==> config.mk <==
export PLATFORM = asap7
export DESIGN_NAME = time_display_driver_flat
export DESIGN_NICKNAME = d
export VERILOG_FILES = /design/src/rtl/time_display_driver_if.sv /design/src/rtl/time_display_driver.sv /design/src/flat_wrapper.sv
export SDC_FILE = /design/constraint.sdc
export NUM_CORES = 1
export LEC_CHECK = 0
export BUFFER_PORTS_ARGS = -buffer_cell BUFx2_ASAP7_75t_R
export CAP_MARGIN = 20
export CORE_UTILIZATION = 27
export CORNER = BC
export DETAILED_ROUTE_END_ITERATION = 10
export PLACE_DENSITY = 0.47
export SYNTH_ARGS = -nofsm -noshare
export SYNTH_HDL_FRONTEND = slang
export SYNTH_SLANG_ARGS = --single-unit
export TNS_END_PERCENT = 100
==> constraint.sdc <==
# times in ps, capacitances in fF
create_clock -name clk -period 670 [get_ports clk]
set_input_delay 134 -clock clk [delete_from_list [all_inputs] [get_ports clk]]
set_output_delay 134 -clock clk [all_outputs]
set_load 1 [all_outputs]
==> src/rtl/time_display_driver_if.sv <==
// time_display_driver_if
// Bundles the signals between the clock counter / control panel and the
// 7-segment display driver.
//   master : drives the time/date fields and the view/edit controls,
//            observes the display lines.
//   slave  : the display driver; reads fields and controls, drives the display.
// Signals:
//   mode_time    0 = time view, 1 = date view
//   manual_set   edit mode active
//   select_item  field being edited (001 sec .. 110 year)
//   second, minute, hour, day (6b), month (4b), year (14b) binary fields
//   seg          {g,f,e,d,c,b,a}, active-low
//   an           one-hot active-low digit enables, an[7] leftmost
//   dp           decimal point, active-low
interface time_display_driver_if;
  logic        mode_time;
  logic        manual_set;
  logic [2:0]  select_item;
  logic [5:0]  second;
  logic [5:0]  minute;
  logic [5:0]  hour;
  logic [5:0]  day;
  logic [3:0]  month;
  logic [13:0] year;
  logic [6:0]  seg;
  logic [7:0]  an;
  logic        dp;

  modport master (
    output mode_time, manual_set, select_item,
    output second, minute, hour, day, month, year,
    input  seg, an, dp
  );

  modport slave (
    input  mode_time, manual_set, select_item,
    input  second, minute, hour, day, month, year,
    output seg, an, dp
  );
endinterface

==> src/rtl/time_display_driver.sv <==
// time_display_driver
// Converts the binary time/date fields to BCD with a single shared
// double-dabble engine and scans them onto an 8-digit common-anode
// 7-segment display. All digits are committed together at the end of a
// 56-cycle conversion round so a half-updated value is never shown. The
// field being edited blinks while manual set is active.
// Ports:
//   clk    system clock
//   rst_n  asynchronous active-low reset
//   bus    time_display_driver_if.slave (fields and controls in, seg/an/dp out)
// Parameters:
//   SCAN_DIV   clocks per digit slot of the multiplex scan
//   BLINK_DIV  clocks per blink phase
module time_display_driver #(
  parameter int SCAN_DIV  = 50000,
  parameter int BLINK_DIV = 25000000
) (
  input  logic                 clk,
  input  logic                 rst_n,
  time_display_driver_if.slave bus
);

  localparam int SCAN_W  = (SCAN_DIV  > 1) ? $clog2(SCAN_DIV)  : 1;
  localparam int BLINK_W = (BLINK_DIV > 1) ? $clog2(BLINK_DIV) : 1;
  localparam logic [SCAN_W-1:0]  SCAN_LAST  = SCAN_W'(SCAN_DIV - 1);
  localparam logic [BLINK_W-1:0] BLINK_LAST = BLINK_W'(BLINK_DIV - 1);

  localparam logic [6:0] SEG_DASH  = 7'h3F;
  localparam logic [6:0] SEG_BLANK = 7'h7F;

  typedef enum logic [2:0] {
    CAPTURE,
    LOAD,
    SHIFT,
    STORE,
    COMMIT
  } conv_state_t;

  conv_state_t state, next_state;

  logic [2:0]  field_idx;
  logic [3:0]  shift_cnt;
  logic [3:0]  field_last;

  logic [5:0]  snap_sec, snap_min, snap_hour, snap_day;
  logic [3:0]  snap_month;
  logic [13:0] snap_year;

  logic [15:0] bcd, bcd_adj;
  logic [13:0] bin, load_value;

  logic [7:0]  stage_sec, stage_min, stage_hour, stage_day, stage_month;
  logic [15:0] stage_year;
  logic [7:0]  disp_sec, disp_min, disp_hour, disp_day, disp_month;
  logic [15:0] disp_year;

  logic [SCAN_W-1:0]  scan_cnt;
  logic [2:0]         scan_idx;
  logic [BLINK_W-1:0] blink_cnt;
  logic               blink_phase;
  logic               prev_manual;
  logic [2:0]         prev_select;
  logic               blink_clear;

  logic [3:0] digit_val;
  logic       use_dash;
  logic       owned;
  logic       blank;

  logic [6:0] seg_q;
  logic [7:0] an_q;
  logic       dp_q;

  function automatic logic [6:0] seg_of(input logic [3:0] d);
    case (d)
      4'd0:    seg_of = 7'h40;
      4'd1:    seg_of = 7'h79;
      4'd2:    seg_of = 7'h24;
      4'd3:    seg_of = 7'h30;
      4'd4:    seg_of = 7'h19;
      4'd5:    seg_of = 7'h12;
      4'd6:    seg_of = 7'h02;
      4'd7:    seg_of = 7'h78;
      4'd8:    seg_of = 7'h00;
      4'd9:    seg_of = 7'h10;
      default: seg_of = SEG_BLANK;
    endcase
  endfunction

  // Last shift index of the field being converted (width - 1).
  always_comb begin
    field_last = 4'd5;
    case (field_idx)
      3'd4:    field_last = 4'd3;
      3'd5:    field_last = 4'd13;
      default: field_last = 4'd5;
    endcase
  end

  // Binary value left-aligned in the 14-bit shifter so that every field
  // feeds its MSB into the BCD register first.
  always_comb begin
    load_value = '0;
    case (field_idx)
      3'd0:    load_value = {snap_sec,   8'd0};
      3'd1:    load_value = {snap_min,   8'd0};
      3'd2:    load_value = {snap_hour,  8'd0};
      3'd3:    load_value = {snap_day,   8'd0};
      3'd4:    load_value = {snap_month, 10'd0};
      3'd5:    load_value = snap_year;
      default: load_value = '0;
    endcase
  end

  // Double-dabble correction: any nibble of 5 or more gets 3 added before
  // the shift so it carries correctly into the next decade.
  always_comb begin
    bcd_adj = bcd;
    for (int i = 0; i < 4; i++) begin
      if (bcd[4*i +: 4] >= 4'd5) begin
        bcd_adj[4*i +: 4] = bcd[4*i +: 4] + 4'd3;
      end
    end
  end

  // Converter state register.
  always_ff @(posedge clk or negedge rst_n) begin
    if (!rst_n) begin
      state <= CAPTURE;
    end else begin
      state <= next_state;
    end
  end

  // Converter sequencing: capture, six load/shift/store passes, commit.
  always_comb begin
    next_state = state;
    case (state)
      CAPTURE: next_state = LOAD;
      LOAD:    next_state = SHIFT;
      SHIFT:   if (shift_cnt == field_last) next_state = STORE;
      STORE:   next_state = (field_idx == 3'd5) ? COMMIT : LOAD;
      COMMIT:  next_state = CAPTURE;
      default: next_state = CAPTURE;
    endcase
  end

  // Converter datapath: snapshot, shift register, staging and committed digits.
  always_ff @(posedge clk or negedge rst_n) begin
    if (!rst_n) begin
      field_idx   <= '0;
      shift_cnt   <= '0;
      snap_sec    <= '0;
      snap_min    <= '0;
      snap_hour   <= '0;
      snap_day    <= '0;
      snap_month  <= '0;
      snap_year   <= '0;
      bcd         <= '0;
      bin         <= '0;
      stage_sec   <= '0;
      stage_min   <= '0;
      stage_hour  <= '0;
      stage_day   <= '0;
      stage_month <= '0;
      stage_year  <= '0;
      disp_sec    <= '0;
      disp_min    <= '0;
      disp_hour   <= '0;
      disp_day    <= '0;
      disp_month  <= '0;
      disp_year   <= '0;
    end else begin
      case (state)
        CAPTURE: begin
          field_idx  <= '0;
          snap_sec   <= bus.second;
          snap_min   <= bus.minute;
          snap_hour  <= bus.hour;
          snap_day   <= bus.day;
          snap_month <= bus.month;
          snap_year  <= (bus.year > 14'd9999) ? 14'd9999 : bus.year;
        end
        LOAD: begin
          bcd       <= '0;
          bin       <= load_value;
          shift_cnt <= '0;
        end
        SHIFT: begin
          {bcd, bin} <= {bcd_adj, bin} << 1;
          shift_cnt  <= shift_cnt + 4'd1;
        end
        STORE: begin
          case (field_idx)
            3'd0:    stage_sec   <= bcd[7:0];
            3'd1:    stage_min   <= bcd[7:0];
            3'd2:    stage_hour  <= bcd[7:0];
            3'd3:    stage_day   <= bcd[7:0];
            3'd4:    stage_month <= bcd[7:0];
            default: stage_year  <= bcd;
          endcase
          field_idx <= field_idx + 3'd1;
        end
        COMMIT: begin
          disp_sec   <= stage_sec;
          disp_min   <= stage_min;
          disp_hour  <= stage_hour;
          disp_day   <= stage_day;
          disp_month <= stage_month;
          disp_year  <= stage_year;
        end
        default: ;
      endcase
    end
  end

  // Multiplex scan: advance to the next digit every SCAN_DIV clocks.
  always_ff @(posedge clk or negedge rst_n) begin
    if (!rst_n) begin
      scan_cnt <= '0;
      scan_idx <= '0;
    end else if (scan_cnt == SCAN_LAST) begin
      scan_cnt <= '0;
      scan_idx <= scan_idx + 3'd1;
    end else begin
      scan_cnt <= scan_cnt + 1'b1;
    end
  end

  // Blink restarts in the visible phase whenever editing starts or the
  // selected field changes, so the new field is shown before it blanks.
  assign blink_clear = !bus.manual_set
                    || (bus.manual_set != prev_manual)
                    || (bus.select_item != prev_select);

  always_ff @(posedge clk or negedge rst_n) begin
    if (!rst_n) begin
      blink_cnt   <= '0;
      blink_phase <= 1'b0;
      prev_manual <= 1'b0;
      prev_select <= '0;
    end else begin
      prev_manual <= bus.manual_set;
      prev_select <= bus.select_item;
      if (blink_clear) begin
        blink_cnt   <= '0;
        blink_phase <= 1'b0;
      end else if (blink_cnt == BLINK_LAST) begin
        blink_cnt   <= '0;
        blink_phase <= ~blink_phase;
      end else begin
        blink_cnt <= blink_cnt + 1'b1;
      end
    end
  end

  // Digit content for the active slot in the live view.
  always_comb begin
    digit_val = 4'd0;
    use_dash  = 1'b0;
    if (!bus.mode_time) begin
      case (scan_idx)
        3'd7:    digit_val = disp_hour[7:4];
        3'd6:    digit_val = disp_hour[3:0];
        3'd4:    digit_val = disp_min[7:4];
        3'd3:    digit_val = disp_min[3:0];
        3'd1:    digit_val = disp_sec[7:4];
        3'd0:    digit_val = disp_sec[3:0];
        default: use_dash  = 1'b1;
      endcase
    end else begin
      case (scan_idx)
        3'd7:    digit_val = disp_day[7:4];
        3'd6:    digit_val = disp_day[3:0];
        3'd5:    digit_val = disp_month[7:4];
        3'd4:    digit_val = disp_month[3:0];
        3'd3:    digit_val = disp_year[15:12];
        3'd2:    digit_val = disp_year[11:8];
        3'd1:    digit_val = disp_year[7:4];
        default: digit_val = disp_year[3:0];
      endcase
    end
  end

  // Does the active slot belong to the selected field in the live view?
  // Fields not shown in this view, and codes 000/111, own no slot.
  always_comb begin
    owned = 1'b0;
    case ({bus.mode_time, bus.select_item})
      4'b0_001: owned = (scan_idx <= 3'd1);
      4'b0_010: owned = (scan_idx == 3'd3) || (scan_idx == 3'd4);
      4'b0_011: owned = (scan_idx >= 3'd6);
      4'b1_100: owned = (scan_idx >= 3'd6);
      4'b1_101: owned = (scan_idx == 3'd4) || (scan_idx == 3'd5);
      4'b1_110: owned = (scan_idx <= 3'd3);
      default:  owned = 1'b0;
    endcase
  end

  assign blank = bus.manual_set && blink_phase && owned;

  // Registered display outputs; the anode stays one-hot even when blanked.
  always_ff @(posedge clk or negedge rst_n) begin
    if (!rst_n) begin
      seg_q <= SEG_BLANK;
      an_q  <= 8'hFF;
      dp_q  <= 1'b1;
    end else begin
      an_q <= ~(8'd1 << scan_idx);
      if (blank) begin
        seg_q <= SEG_BLANK;
        dp_q  <= 1'b1;
      end else begin
        seg_q <= use_dash ? SEG_DASH : seg_of(digit_val);
        dp_q  <= ~(bus.mode_time && ((scan_idx == 3'd6) || (scan_idx == 3'd4)));
      end
    end
  end

  assign bus.seg = seg_q;
  assign bus.an  = an_q;
  assign bus.dp  = dp_q;

endmodule

==> src/flat_wrapper.sv <==
// flat-port wrapper written by rule: the top's interface ports become plain ports
module time_display_driver_flat 
#(
  parameter int SCAN_DIV  = 50000,
  parameter int BLINK_DIV = 25000000
)
  (clk, rst_n, bus_mode_time, bus_manual_set, bus_select_item, bus_second, bus_minute, bus_hour, bus_day, bus_month, bus_year, bus_seg, bus_an, bus_dp);
  time_display_driver_if bus_i ();
  input  logic clk;
  input  logic rst_n;
  input wire logic [$bits(bus_i.mode_time)-1:0] bus_mode_time;
  input wire logic [$bits(bus_i.manual_set)-1:0] bus_manual_set;
  input wire logic [$bits(bus_i.select_item)-1:0] bus_select_item;
  input wire logic [$bits(bus_i.second)-1:0] bus_second;
  input wire logic [$bits(bus_i.minute)-1:0] bus_minute;
  input wire logic [$bits(bus_i.hour)-1:0] bus_hour;
  input wire logic [$bits(bus_i.day)-1:0] bus_day;
  input wire logic [$bits(bus_i.month)-1:0] bus_month;
  input wire logic [$bits(bus_i.year)-1:0] bus_year;
  output wire logic [$bits(bus_i.seg)-1:0] bus_seg;
  output wire logic [$bits(bus_i.an)-1:0] bus_an;
  output wire logic [$bits(bus_i.dp)-1:0] bus_dp;
  assign bus_i.mode_time = bus_mode_time;
  assign bus_i.manual_set = bus_manual_set;
  assign bus_i.select_item = bus_select_item;
  assign bus_i.second = bus_second;
  assign bus_i.minute = bus_minute;
  assign bus_i.hour = bus_hour;
  assign bus_i.day = bus_day;
  assign bus_i.month = bus_month;
  assign bus_i.year = bus_year;
  assign bus_seg = bus_i.seg;
  assign bus_an = bus_i.an;
  assign bus_dp = bus_i.dp;
  time_display_driver #(.SCAN_DIV(SCAN_DIV), .BLINK_DIV(BLINK_DIV)) u_core (.clk(clk), .rst_n(rst_n), .bus(bus_i));
endmodule
Yosys cells after proc, flatten, opt, wreduce, memory -nomap -nowiden
Memories as Yosys holds them, arrays and structs flattened.
Index checks and enable logic that the tools add are counted.
{"block": "word_totals", "output_inout_bits": 16, "mem_bits_ro": 112, "ramBits": 0, "ff_bits": 259, "latch_bits": 0, "inputBits": 49, "memories": 1, "wordCells": 135}
{"name": "(name not given)", "words": 16, "word_bits": 7, "rd": 1, "rd_clocked_by_memory_dff": 0, "wr": 0, "line_no": "time_display_driver.sv:75", "rtl": "case (d)"}
{"block": "classes", "bitwise_logic": 4, "n_reduce_logical": 24, "n_mul": 0, "n_eq_ne": 28, "muxes": 28, "div": 0, "shifts": 1, "add_sub_neg": 9, "magnitude_cmp": 8}
{"operator": "$pmux W14 S6", "n": 1}
{"operator": "$mux W25", "n": 2}
{"operator": "$pmux W16 S2", "n": 1}
{"operator": "$pmux W14 S2", "n": 1}
{"operator": "$pmux W4 S7", "n": 1}
{"operator": "$add A25 B1 Y25 const B", "n": 1}
{"operator": "$eq A25 B25 Y1 const B", "n": 1}
{"operator": "$pmux W4 S6", "n": 1}
{"operator": "$eq A3 B3 Y1 const B", "n": 7}
{"operator": "$eq A3 B2 Y1 const B", "n": 6}
{"operator": "$add A16 B1 Y16 const B", "n": 1}
{"operator": "$eq A16 B16 Y1 const B", "n": 1}
{"operator": "$ge A4 B3 Y1 const B", "n": 4}
{"operator": "$mux W16", "n": 1}
{"operator": "$mux W4", "n": 4}
{"operator": "$pmux W4 S2", "n": 2}
{"operator": "$gt A14 B14 Y1 const B", "n": 1}
{"operator": "$mux W14", "n": 1}
{"operator": "$mux W7", "n": 2}
{"operator": "$add A4 B2 Y4 const B", "n": 3}
{"operator": "$eq A4 B4 Y1 const B", "n": 3}
{"operator": "$pmux W3 S4", "n": 1}
{"operator": "$reduce_and A2 Y1", "n": 6}
{"operator": "$eq A3 B1 Y1 const B", "n": 3}
{"operator": "27 further kinds", "n": 47}

Logic depth before layout (Yosys ltp)
Gate-level depths: netlist of run 1.
{"block": "depth", "depth_word": 6, "mapped_depth": 10, "ltp_nobuf": 7}

Least setup slack after synthesis of run 1
Ideal clock, no wire load.
{"block": "synth_timing", "kind": "register to register", "start": "register u_core.blink_cnt[0]", "end": "register u_core.blink_cnt[24]", "t_required_ps": 655.4, "setup_slack_ps": 387.9, "path_stages_with_launch": 9, "t_arrival_ps": 267.5, "period_less_slack_ps": 282.1, "path_cell_list": "DFFASRHQNx1 > OR5x1 > OR4x1 > OR3x1 > OR3x1 > BUFx6f > OR3x1 > XOR2x2 > AND2x4"}
{"block": "synth_between", "elab_chain_cells": 3}
{"element": "from (decl)", "line_no": "time_display_driver.sv:59", "rtl": "logic [BLINK_W-1:0] blink_cnt;"}
{"element": "from (signal assigned)", "line_no": "time_display_driver.sv:252", "rtl": "blink_cnt <= blink_cnt + 1'b1;"}
{"element": "$add A25 B1 Y25 or $eq A25 B25 Y1 (tied branches)", "line_no": "time_display_driver.sv:252, time_display_driver.sv:248"}
{"element": "$mux W25 (*)", "line_no": "time_display_driver.sv:248", "rtl": "end else if (blink_cnt == BLINK_LAST) begin"}
{"element": "$mux W25 (*)", "line_no": "time_display_driver.sv:245", "rtl": "if (blink_clear) begin"}
Every way passes the cells marked *; elsewhere a longest branch is shown, timed or not.
A chain may end at the register's enable or synchronous reset.

Final worst setup path of run 1
{"block": "layout_timing", "start": "register u_core.scan_idx[2]", "end": "register u_core.seg_q[3], in the netlist u_core.bus.seg[3]"}
{"block": "layout_between", "elab_chain_cells": 6}
{"element": "from (decl)", "line_no": "time_display_driver.sv:58", "rtl": "logic [2:0] scan_idx;"}
{"element": "from (signal assigned)", "line_no": "time_display_driver.sv:224", "rtl": "scan_idx <= scan_idx + 3'd1;"}
{"element": "$eq A3 B1 Y1, or another cell as far along", "line_no": "time_display_driver.sv:262, time_display_driver.sv:272"}
{"element": "$pmux W4 S7, or another cell as far along", "line_no": "time_display_driver.sv:272", "rtl": "case (scan_idx)"}
{"element": "$mux W4 or $mux W1 (tied branches)", "line_no": "time_display_driver.sv:261, time_display_driver.sv:262"}
{"element": "$mem_v2 Z16 W7 or $mux W1 (tied branches)"}
{"element": "$mux W7", "line_no": "time_display_driver.sv:314", "rtl": "seg_q <= use_dash ? SEG_DASH : seg_of(digit_val);"}
{"element": "$mux W7 (*)", "line_no": "time_display_driver.sv:310", "rtl": "if (blank) begin"}
{"element": "to (signal assigned)", "line_no": "time_display_driver.sv:314"}
{"element": "to (decl)", "line_no": "time_display_driver.sv:70", "rtl": "logic [6:0] seg_q;"}
Marked as above.

==> results of run 1 <==
[area by class of cell]
class	instances	area share
tie cells	259	0.0546
repair buffers	68	0.0247
inverters	70	0.0148
clock inverters	5	0.00274
multi-input cells	739	0.368
flip-flops and latches	259	0.473
clock buffers	23	0.0283
well taps	241	0.0339
[worst paths after layout]
check	end	slack (ps)	cells past startpoint
max	u_core.bus.seg[3]$_DFF_PN1_	297	7
min in group asynchronous	u_core.disp_min[4]$_DFFE_PN0P_	81	1
max in group asynchronous	u_core.snap_sec[3]$_DFFE_PN0P_	437	2
min reg2reg	u_core.bin[11]$_DFFE_PN0P_	35	1
max reg2reg	u_core.bus.seg[3]$_DFF_PN1_	297	7
min	u_core.bin[11]$_DFFE_PN0P_	35	1
[cells by family after synthesis]
group	Yosys count
AOI/OAI and AO/OA	322
xor gates and xnor gates	24
buffers and inverters	141
other	1
DFF	259
and+or+nand+nor	393
[routing by layer]
layer	part of all wire	vias up
M3	0.48	385
M2	0.45	6804
M6	0	0
M4	0.051	43
M5	0.015	0
M7	0	-
M1	-	4192
[where the power goes]
group	internal [uW]	leakage, uW	switching (uW)
combinational	59.8	0.0600	66.0
clock	248	0.00619	221
sequential	415	0.0280	39.8
total	722	0.0943	326
[state kept, by name, summed over array words and instances (netlist names), 7 cells and up]
name	cells
u_core.disp_sec	8
u_core.disp_day	8
u_core.snap_year	14
u_core.bus.seg	7
u_core.disp_min	8
u_core.disp_year	16
u_core.bin	14
u_core.scan_cnt	16
u_core.disp_hour	8
u_core.stage_month	8
u_core.stage_min	8
u_core.bcd	16
u_core.stage_day	8
u_core.stage_sec	8
u_core.bus.an	8
u_core.blink_cnt	25
u_core.stage_hour	8
u_core.disp_month	8
u_core.stage_year	16
[Yosys cell counts (3+ instances only)]
cell type      n
DFFASRHQNx1  259
AND2x2       123
AOI21x1      113
AO21x1        71
BUFx2         70
INVx1         70
NAND2x1       61
OR3x1         57
AND3x1        46
NOR2x1        43
OA21x2        33
OAI21x1       27
OR2x2         25
OR4x1         21
OA211x2       18
OAI22x1       16
XOR2x2        13
XNOR2x2       11
AO32x1        10
AND4x1         8
AO221x1        8
OA222x2        8
OA22x2         6
AO211x2        5
AO22x1         4
OR5x1          4
AND5x1         3
[through the flow]
| stage | utilization | cells | worst slack (ps) | hold slack (ps) |
|---|---|---|---|---|
| after global routing | 0.308 | 1664 | 286 | 37.3 |
| after detailed placement | 0.299 | 1636 | 306 | 37.6 |
| final | 0.308 | 1664 | 297 | 35.3 |
| after floorplan | - | 1398 | 388 | 36.3 |
| after CTS | 0.308 | 1664 | 303 | 33.5 |
| after global placement | 0.299 | 1636 | 312 | 38.3 |
==> impl_metrics.toml, run 1 <==
[floorplan]
dieArea_um2 = 785
die_w_um = 28.0
core-area_um2 = 673
initial_utilization = 0.271
die_y_um = 28.0
rows = 96
io-pin-count = 65

[synth]
synth.top_cell.area_share = 0.537
synth_fa_ha_area_frac = 0
ys_seq_elements = 259
yosys.area.top_type = "DFFASRHQNx1"
ys.flop_type = "DFFASRHQNx1"
yosys-top-cells-area = "DFFASRHQNx1 54%, AOI21x1 7.2%, AND2x2 5.9%, AO21x1 3.4%, NAND2x1 2.9%"
synth_xor_area_frac = 0.0211
yosys.area_share.simple = 0.192
yosysWarnings = 1
synth_area_um2 = 183
yosysSeqAreaShare = 0.537
yosysUniqueCellTypes = 34
postSynthAreaPerCell_um2 = 0.160
synth_comb_area_leader = "compound AO/OA/AOI/OAI gates"
syn_inst = 1140
synth_compound_area_frac = 0.204
async_flop_share = 1.00

[clock_tree]
cts-resized-gates = 0
hold_buffers = 0
clk_latency_ps = 68
numCtsBuffers = 17
htreeDepth = 1
clkSinkCount = 259
cts.path.max_buffers = 3
cts_tree = "built"
clk_pin_slew_ps = 14
clockRootBuffer = "BUFx8"
cts_setup_buffers = 0

[finish]
layout.nets = 1463
layout_common_cells = "259 x DFFASRHQNx1, 259 x TIEHIx1, 123 x AND2x2, 113 x AOI21x1, 71 x AO21x1"
fillers = 3086
diodes = 0
synthToLayoutAreaGrowth_pct = 13.5
regArea_um2 = 98.2
fin_area_um2 = 207
layout-drive-gt1-share = 0.241
multiInputGateArea_um2 = 76.3

[sta]
tightest_slew_ps = 255
fmaxAchievable_mhz = 2680
rsz0062_at_grt = "no"
relSlewSlack = 0.203
fin_skew_ps = 6.26
finalSetupTns_ps = 0
finalHoldViolations = 0
fin_crit_sh = 0.556
fin_crit_ps = 373
timing.final.max_slew_violations = 0
setup_violations = 0

[status]
outcome = "finished clean"

[power_and_ir_drop]
powerDensity_nw_per_um2 = 5060
p_total_uw = 1050
leakagePower_uw = 0.0943
peakVddDrop_v = 0.00195

[grt]
grt_use_total = 0.0571
use_m2 = 0.150
grt_max_degree = 117
grt_pass1_vias = 10200
grt_pass1_wl_um = 5870
grtUsagem3 = 0.110
use_m4 = 0.0111
gr-max-usage-layer = "M2"
overflow = 0

[drt]
avgViaCountPerCell = 6.87
dr_wl_m3_um = 1820
drt-pass1-iter-count = 4
finalWirelength_um = 3790
route.vias.total = 11400
wl_m4_um = 195
remaining_drc_errors = 0
wl_per_cell_um = 2.28
m2_length_um = 1720
postRouteAntennaNets = 0
drt_iter0_drc = 289

[min_path]
min_path_type = "reg2reg"
hp-start = "u_core.bin[10]$_DFFE_PN0P_"

[critical_path]
crit_chain = "INVx1 > OR4x1 > OA211x2 > AO32x1 > INVx1 > OR2x2 > AO221x1"
crit_path_start = "u_core.scan_idx[2]$_DFFE_PN0P_"
path_buf_inv = 2
crit_slowest_cell = "DFFASRHQNx1"
worstSetupEndpointType = "flop"
start_kind = "flop"
r2r_start = "u_core.scan_idx[2]$_DFFE_PN0P_"
worstPathMaxFanout = 29
crit_family = "flip-flops"
crit_type = "reg2reg"
cp_data_required_time_ps = 720
worstPathArrival_ps = 422
cp_common_cell = "INVx1"
crit_path_max_incr_delay_ps = 111

[place]
place_congestion = 0.537
place_area_um2 = 201
dp_hpwl_um = 2540
port_buffers = 64

[job]
cap_violations = 0
Power figures use the tool's default switching activity.
==> run 2: changes to the inputs <==
- clock period: 670 -> 390 ps (I/O delays scaled with it)
==> run 2 against run 1 <==
Against the previous run: sequential share of layout area shrank 0.31 points; setup slack got worse by 220 ps; largest power group unchanged; combinational power increased by 73%; non-clock buffer count increased by 10; first-iteration DRC count up 28%; sequential power is 72% higher; hold slack lost 22 ps.
==> impl_metrics.toml, run 2 (synthesized netlist as in run 1, its figures left out) <==
[critical_path]
ff2ff_path_depth = 7
worstPathMaxFanout = 16
cp_data_required_time_ps = 441
start_kind = "flop"
worstSetupEndpointType = "flop"
r2r_start = "u_core.scan_idx[2]$_DFFE_PN0P_"
worstPathArrival_ps = 366
r2r-end = "u_core.bus.seg[3]$_DFF_PN1_"
r2r_slack_ps = 75
crit_type = "reg2reg"

[sta]
fmaxAchievable_mhz = 3180
rsz0062_at_grt = "no"
fin_skew_ps = 7.56
fin_crit_ps = 315
finalHoldViolations = 0
relSlewSlack = 0.179
fin_crit_sh = 0.807
setup_violations = 0
tightest_slew_ps = 263
whs_ps = 13.4
finalSetupTns_ps = 0
timing.final.max_slew_violations = 0

[place]
place_area_um2 = 202
port_buffers = 64
dp_hpwl_um = 2640
place_congestion = 0.538

[drt]
drt-pass1-iter-count = 4
m2_length_um = 1700
wl_per_cell_um = 2.29
avgViaCountPerCell = 6.73
wl_m4_um = 201
route.vias.total = 11300
dr_wl_m3_um = 1870
finalWirelength_um = 3830
drt_iter0_drc = 370
postRouteAntennaNets = 0
remaining_drc_errors = 0

[min_path]
hold_path_end = "u_core.prev_manual$_DFF_PN0_"
min_path_type = "in2reg"
hp-start = "bus_manual_set"
whs_path_depth = 1

[floorplan]
io-pin-count = 65
initial_utilization = 0.271
core-area_um2 = 673
dieArea_um2 = 785
die_w_um = 28.0
rows = 96
die_y_um = 28.0

[clock_tree]
htreeDepth = 1
cts.path.max_buffers = 3
clockRootBuffer = "BUFx8"
cts_tree = "built"
clk_pin_slew_ps = 12
cts_setup_buffers = 0
clk_latency_ps = 67
hold_buffers = 0
numCtsBuffers = 17
cts-resized-gates = 0
clkSinkCount = 259

[power_and_ir_drop]
p_total_uw = 1790
powerDensity_nw_per_um2 = 8570
peakVddDrop_v = 0.00327
leakagePower_uw = 0.0962

[grt]
grt_pass1_wl_um = 5910
grt_use_total = 0.0580
overflow = 0
grt_max_degree = 62
grt_pass1_vias = 10300

[finish]
layout_common_cells = "259 x DFFASRHQNx1, 259 x TIEHIx1, 123 x AND2x2, 113 x AOI21x1, 71 x AO21x1"
multiInputGateArea_um2 = 76.3
layout.nets = 1473
largest_reg_flops = 25
final_util = 0.310
fin_area_um2 = 209
diodes = 0
regArea_um2 = 98.2
fillers = 3119
top_register = "u_core.blink_cnt"
synthToLayoutAreaGrowth_pct = 14.2
layout-drive-gt1-share = 0.246

[status]
outcome = "finished clean"

[job]
cap_violations = 0
## run 2: changes by cell type in the layout (fill, tap and decap cells not counted), moves of 2 or more
cell    delta
INVx4      +3
BUFx3      +2
BUFx6f     +8
BUFx8      -3
## run 2: per-layer routing
layer | track usage | part of all wire | vias up
M1 | - | - | 4211
M2 | 0.148 | 0.44 | 6599
M3 | 0.116 | 0.49 | 408
M4 | 0.0110 | 0.053 | 42
M5 | 0.00812 | 0.015 | 0
M6 | 0 | 0 | 0
M7 | 0 | 0 | -
## run 2: final cells by class
class                   count  share of cell area
repair buffers             78              0.0309
flip-flops and latches    259               0.470
clock inverters             7             0.00468
multi-input cells         739               0.365
tie cells                 259              0.0543
inverters                  70              0.0147
well taps                 241              0.0337
clock buffers              20              0.0263
## run 2: power breakdown
part           internal [uW]  total (uW)  switching [uW]
clock network            409         790             381
logic                    104         218             114
registers                712         781            68.5
## run 2: worst max-delay path, stage by stage (launching register included)
cell and delay, ps:
DFFASRHQNx1 77, INVx1 60, OR4x1 38, OA211x2 26
AO32x1 38, INVx1 18, OR2x2 19, AO221x1 20
## run 2: how the worst max path moves through the flow
stage,to,from
finish,u_core.bus.seg[3]$_DFF_PN1_,u_core.scan_idx[2]$_DFFE_PN0P_
global route,u_core.bus.seg[3]$_DFF_PN1_,u_core.scan_idx[2]$_DFFE_PN0P_
CTS,u_core.bus.seg[3]$_DFF_PN1_,u_core.scan_idx[2]$_DFFE_PN0P_
detailed placement,u_core.bus.seg[3]$_DFF_PN1_,u_core.scan_idx[2]$_DFFE_PN0P_
global placement,u_core.bus.seg[3]$_DFF_PN1_,u_core.scan_idx[2]$_DFFE_PN0P_
floorplan,u_core.blink_cnt[24]$_DFF_PN0_,u_core.blink_cnt[0]$_DFF_PN0_
## run 2: through the flow
stage | worst slack, ps | cells
final | 75.2 | 1673
after global routing | 67.1 | 1673
after CTS | 82.2 | 1673
after floorplan | 108 | 1398
after global placement | 82.8 | 1646
after detailed placement | 80.8 | 1646
==> run 3: changes to the inputs <==
- ABC_AREA: unset -> 1
- PLACE_DENSITY: 0.47 -> 0.48
- clock period: 390 -> 280 ps (I/O delays scaled with it)
==> run 3 against run 2 <==
Against the previous run: sequential cell count unchanged; synthesized cell count increased by 16%; setup slack got worse by 54 ps; maximum frequency grew 22%; critical path depth is 5 higher.
==> impl_metrics.toml, run 3 <==
[power_and_ir_drop]
powerDensity_nw_per_um2 = 11800
peakVddDrop_v = 0.00546
p_total_uw = 2600
leakagePower_uw = 0.102

[synth]
ys_seq_elements = 259
synth.top_cell.area_share = 0.517
yosysMostFrequentCell = "DFFASRHQNx1"
yosysSeqAreaShare = 0.517
yosysWarnings = 1
yosys-top-cells-area = "DFFASRHQNx1 52%, NOR2x1 8.1%, AO21x1 6.2%, NAND2x1 6.0%, INVx1 4.9%"
syn_inst = 1317
yosys.area.top_type = "DFFASRHQNx1"
synth_area_um2 = 190
async_flop_share = 1.00
yosysUniqueCellTypes = 39
postSynthAreaPerCell_um2 = 0.144
synth_commonest_cells = "259 x DFFASRHQNx1, 215 x INVx1, 176 x NOR2x1, 135 x AO21x1, 130 x NAND2x1"
ys.flop_type = "DFFASRHQNx1"

[critical_path]
start_kind = "flop"
crit_type = "reg2reg"
r2r-end = "u_core.bus.seg[3]$_DFF_PN1_"
cp_data_required_time_ps = 330
r2r_start = "u_core.scan_idx[1]$_DFFE_PN0P_"
cp-endpoint = "u_core.bus.seg[3]$_DFF_PN1_"
worstPathMaxFanout = 8
ff2ff_path_depth = 12
worstPathArrival_ps = 309
r2r_slack_ps = 21
worstSetupEndpointType = "flop"
crit_path_start = "u_core.scan_idx[1]$_DFFE_PN0P_"

[drt]
drt-pass1-iter-count = 4
finalWirelength_um = 3740
wl_per_cell_um = 1.94
postRouteAntennaNets = 0
wl_m4_um = 178
m2_length_um = 1730
remaining_drc_errors = 0
avgViaCountPerCell = 6.21
route.vias.total = 11900
dr_wl_m3_um = 1760
drt_iter0_drc = 241

[grt]
grt_pass1_vias = 11000
overflow = 0
grt_pass1_wl_um = 5930
grt_max_degree = 74
grt_use_total = 0.0548

[floorplan]
rows = 97
initial_utilization = 0.274
die_w_um = 28.5
core-area_um2 = 693
io-pin-count = 65
die_y_um = 28.5
dieArea_um2 = 814

[job]
cap_violations = 0

[clock_tree]
clk_latency_ps = 68
cts_setup_buffers = 0
clkSinkCount = 259
numCtsBuffers = 17
cts.path.max_buffers = 3
clk_pin_slew_ps = 14
cts_tree = "built"
clockRootBuffer = "BUFx8"
htreeDepth = 1

[place]
port_buffers = 64
place_congestion = 0.531
place_area_um2 = 212
dp_hpwl_um = 2720

[finish]
multiInputGateArea_um2 = 77.9
fillers = 3217
layout-drive-gt1-share = 0.184
top_register = "u_core.blink_cnt"
regArea_um2 = 98.2
layout_common_cells = "259 x DFFASRHQNx1, 259 x TIEHIx1, 215 x INVx1, 176 x NOR2x1, 135 x AO21x1"
fin_area_um2 = 221
layout.nets = 1719
diodes = 0
largest_reg_flops = 25
synthToLayoutAreaGrowth_pct = 16.5

[sta]
finalSetupTns_ps = 0
setup_violations = 0
fin_skew_ps = 6.56
fmaxAchievable_mhz = 3860
fin_crit_ps = 259
timing.final.max_slew_violations = 0
tightest_slew_ps = 101
finalHoldViolations = 0
relSlewSlack = 0.685
fin_crit_sh = 0.924
rsz0062_at_grt = "no"

[status]
outcome = "finished clean"

[min_path]
whs_path_depth = 2
min_path_type = "in2reg"
## run 3: layout make-up
type	count	share of cell area
Clock buffer	24	0.0269
Clock inverter	4	0.00283
Inverter	224	0.0452
Multi-Input combinational cell	783	0.352
Sequential cell	259	0.443
Tap cell	243	0.0320
Tie cell	259	0.0512
Timing Repair Buffer	126	0.0467
## run 3: critical path, stage by stage, from the launching register on
cell and delay (ps):
DFFASRHQNx1 39, BUFx3 25, NOR2x2 25, NAND2x2 22, NOR2x1 14, NOR2x1 12, NAND2x1 11, NOR2x1 12
AOI21x1 27, NAND2x2 13, NOR2x1 13, INVx1 9, NAND3x1 13
## run 3: power by group
group | internal [uW] | switching (uW) | total, uW
logic | 167 | 218 | 385
registers | 1020 | 78.4 | 1100
clock network | 599 | 514 | 1110
## run 3: cell families after synthesis
| family | after synthesis | share of synthesized area |
|---|---|---|
| compound gates | 305 | 0.166 |
| xor+xnor | 18 | 0.0152 |
| buf+inv | 274 | 0.0736 |
| flops | 259 | 0.517 |
| other cells | 1 | 0.000230 |
| simple gates | 460 | 0.229 |
## run 3: timing repair
action	in CTS	in global routing
resized for setup	0	0
endpoints found under the hold margin	44	0
hold buffers	34	0
## run 3: routing by layer
metal  up-vias  global-route usage  part of all wire
M7           -                   0                 0
M6           0                   0                 0
M5           0             0.00814             0.018
M4          45              0.0110             0.048
M3         341               0.106              0.47
M2        6897               0.143              0.46
M1        4654                   -                 -
## run 3: worst min path at each step
stage | startpoint | to | slack [ps]
global route | bus_year[11] | u_core.snap_year[11]$_DFFE_PN0P_ | 1
global placement | u_core.scan_cnt[0]$_DFF_PN0_ | u_core.scan_cnt[0]$_DFF_PN0_ | 37
floorplan | rst_n | u_core.bus.an[0]$_DFF_PN1_ | 30
CTS | bus_year[11] | u_core.snap_year[11]$_DFFE_PN0P_ | 0.09
finish | bus_manual_set | u_core.prev_manual$_DFF_PN0_ | 5
detailed placement | u_core.scan_cnt[0]$_DFF_PN0_ | u_core.scan_cnt[0]$_DFF_PN0_ | 38
## run 3: metrics by stage
step,hold slack (ps),setup WS (ps),std cells,utilization
2_1_floorplan,30.2,46.2,1575,-
3_3_place_gp,37.0,27.1,1860,0.306
3_5_place_dp,38.2,25.1,1860,0.306
4_1_cts,0.0929,22.2,1922,0.319
5_1_grt,1.22,11.8,1922,0.319
6_report,4.77,21.2,1922,0.319
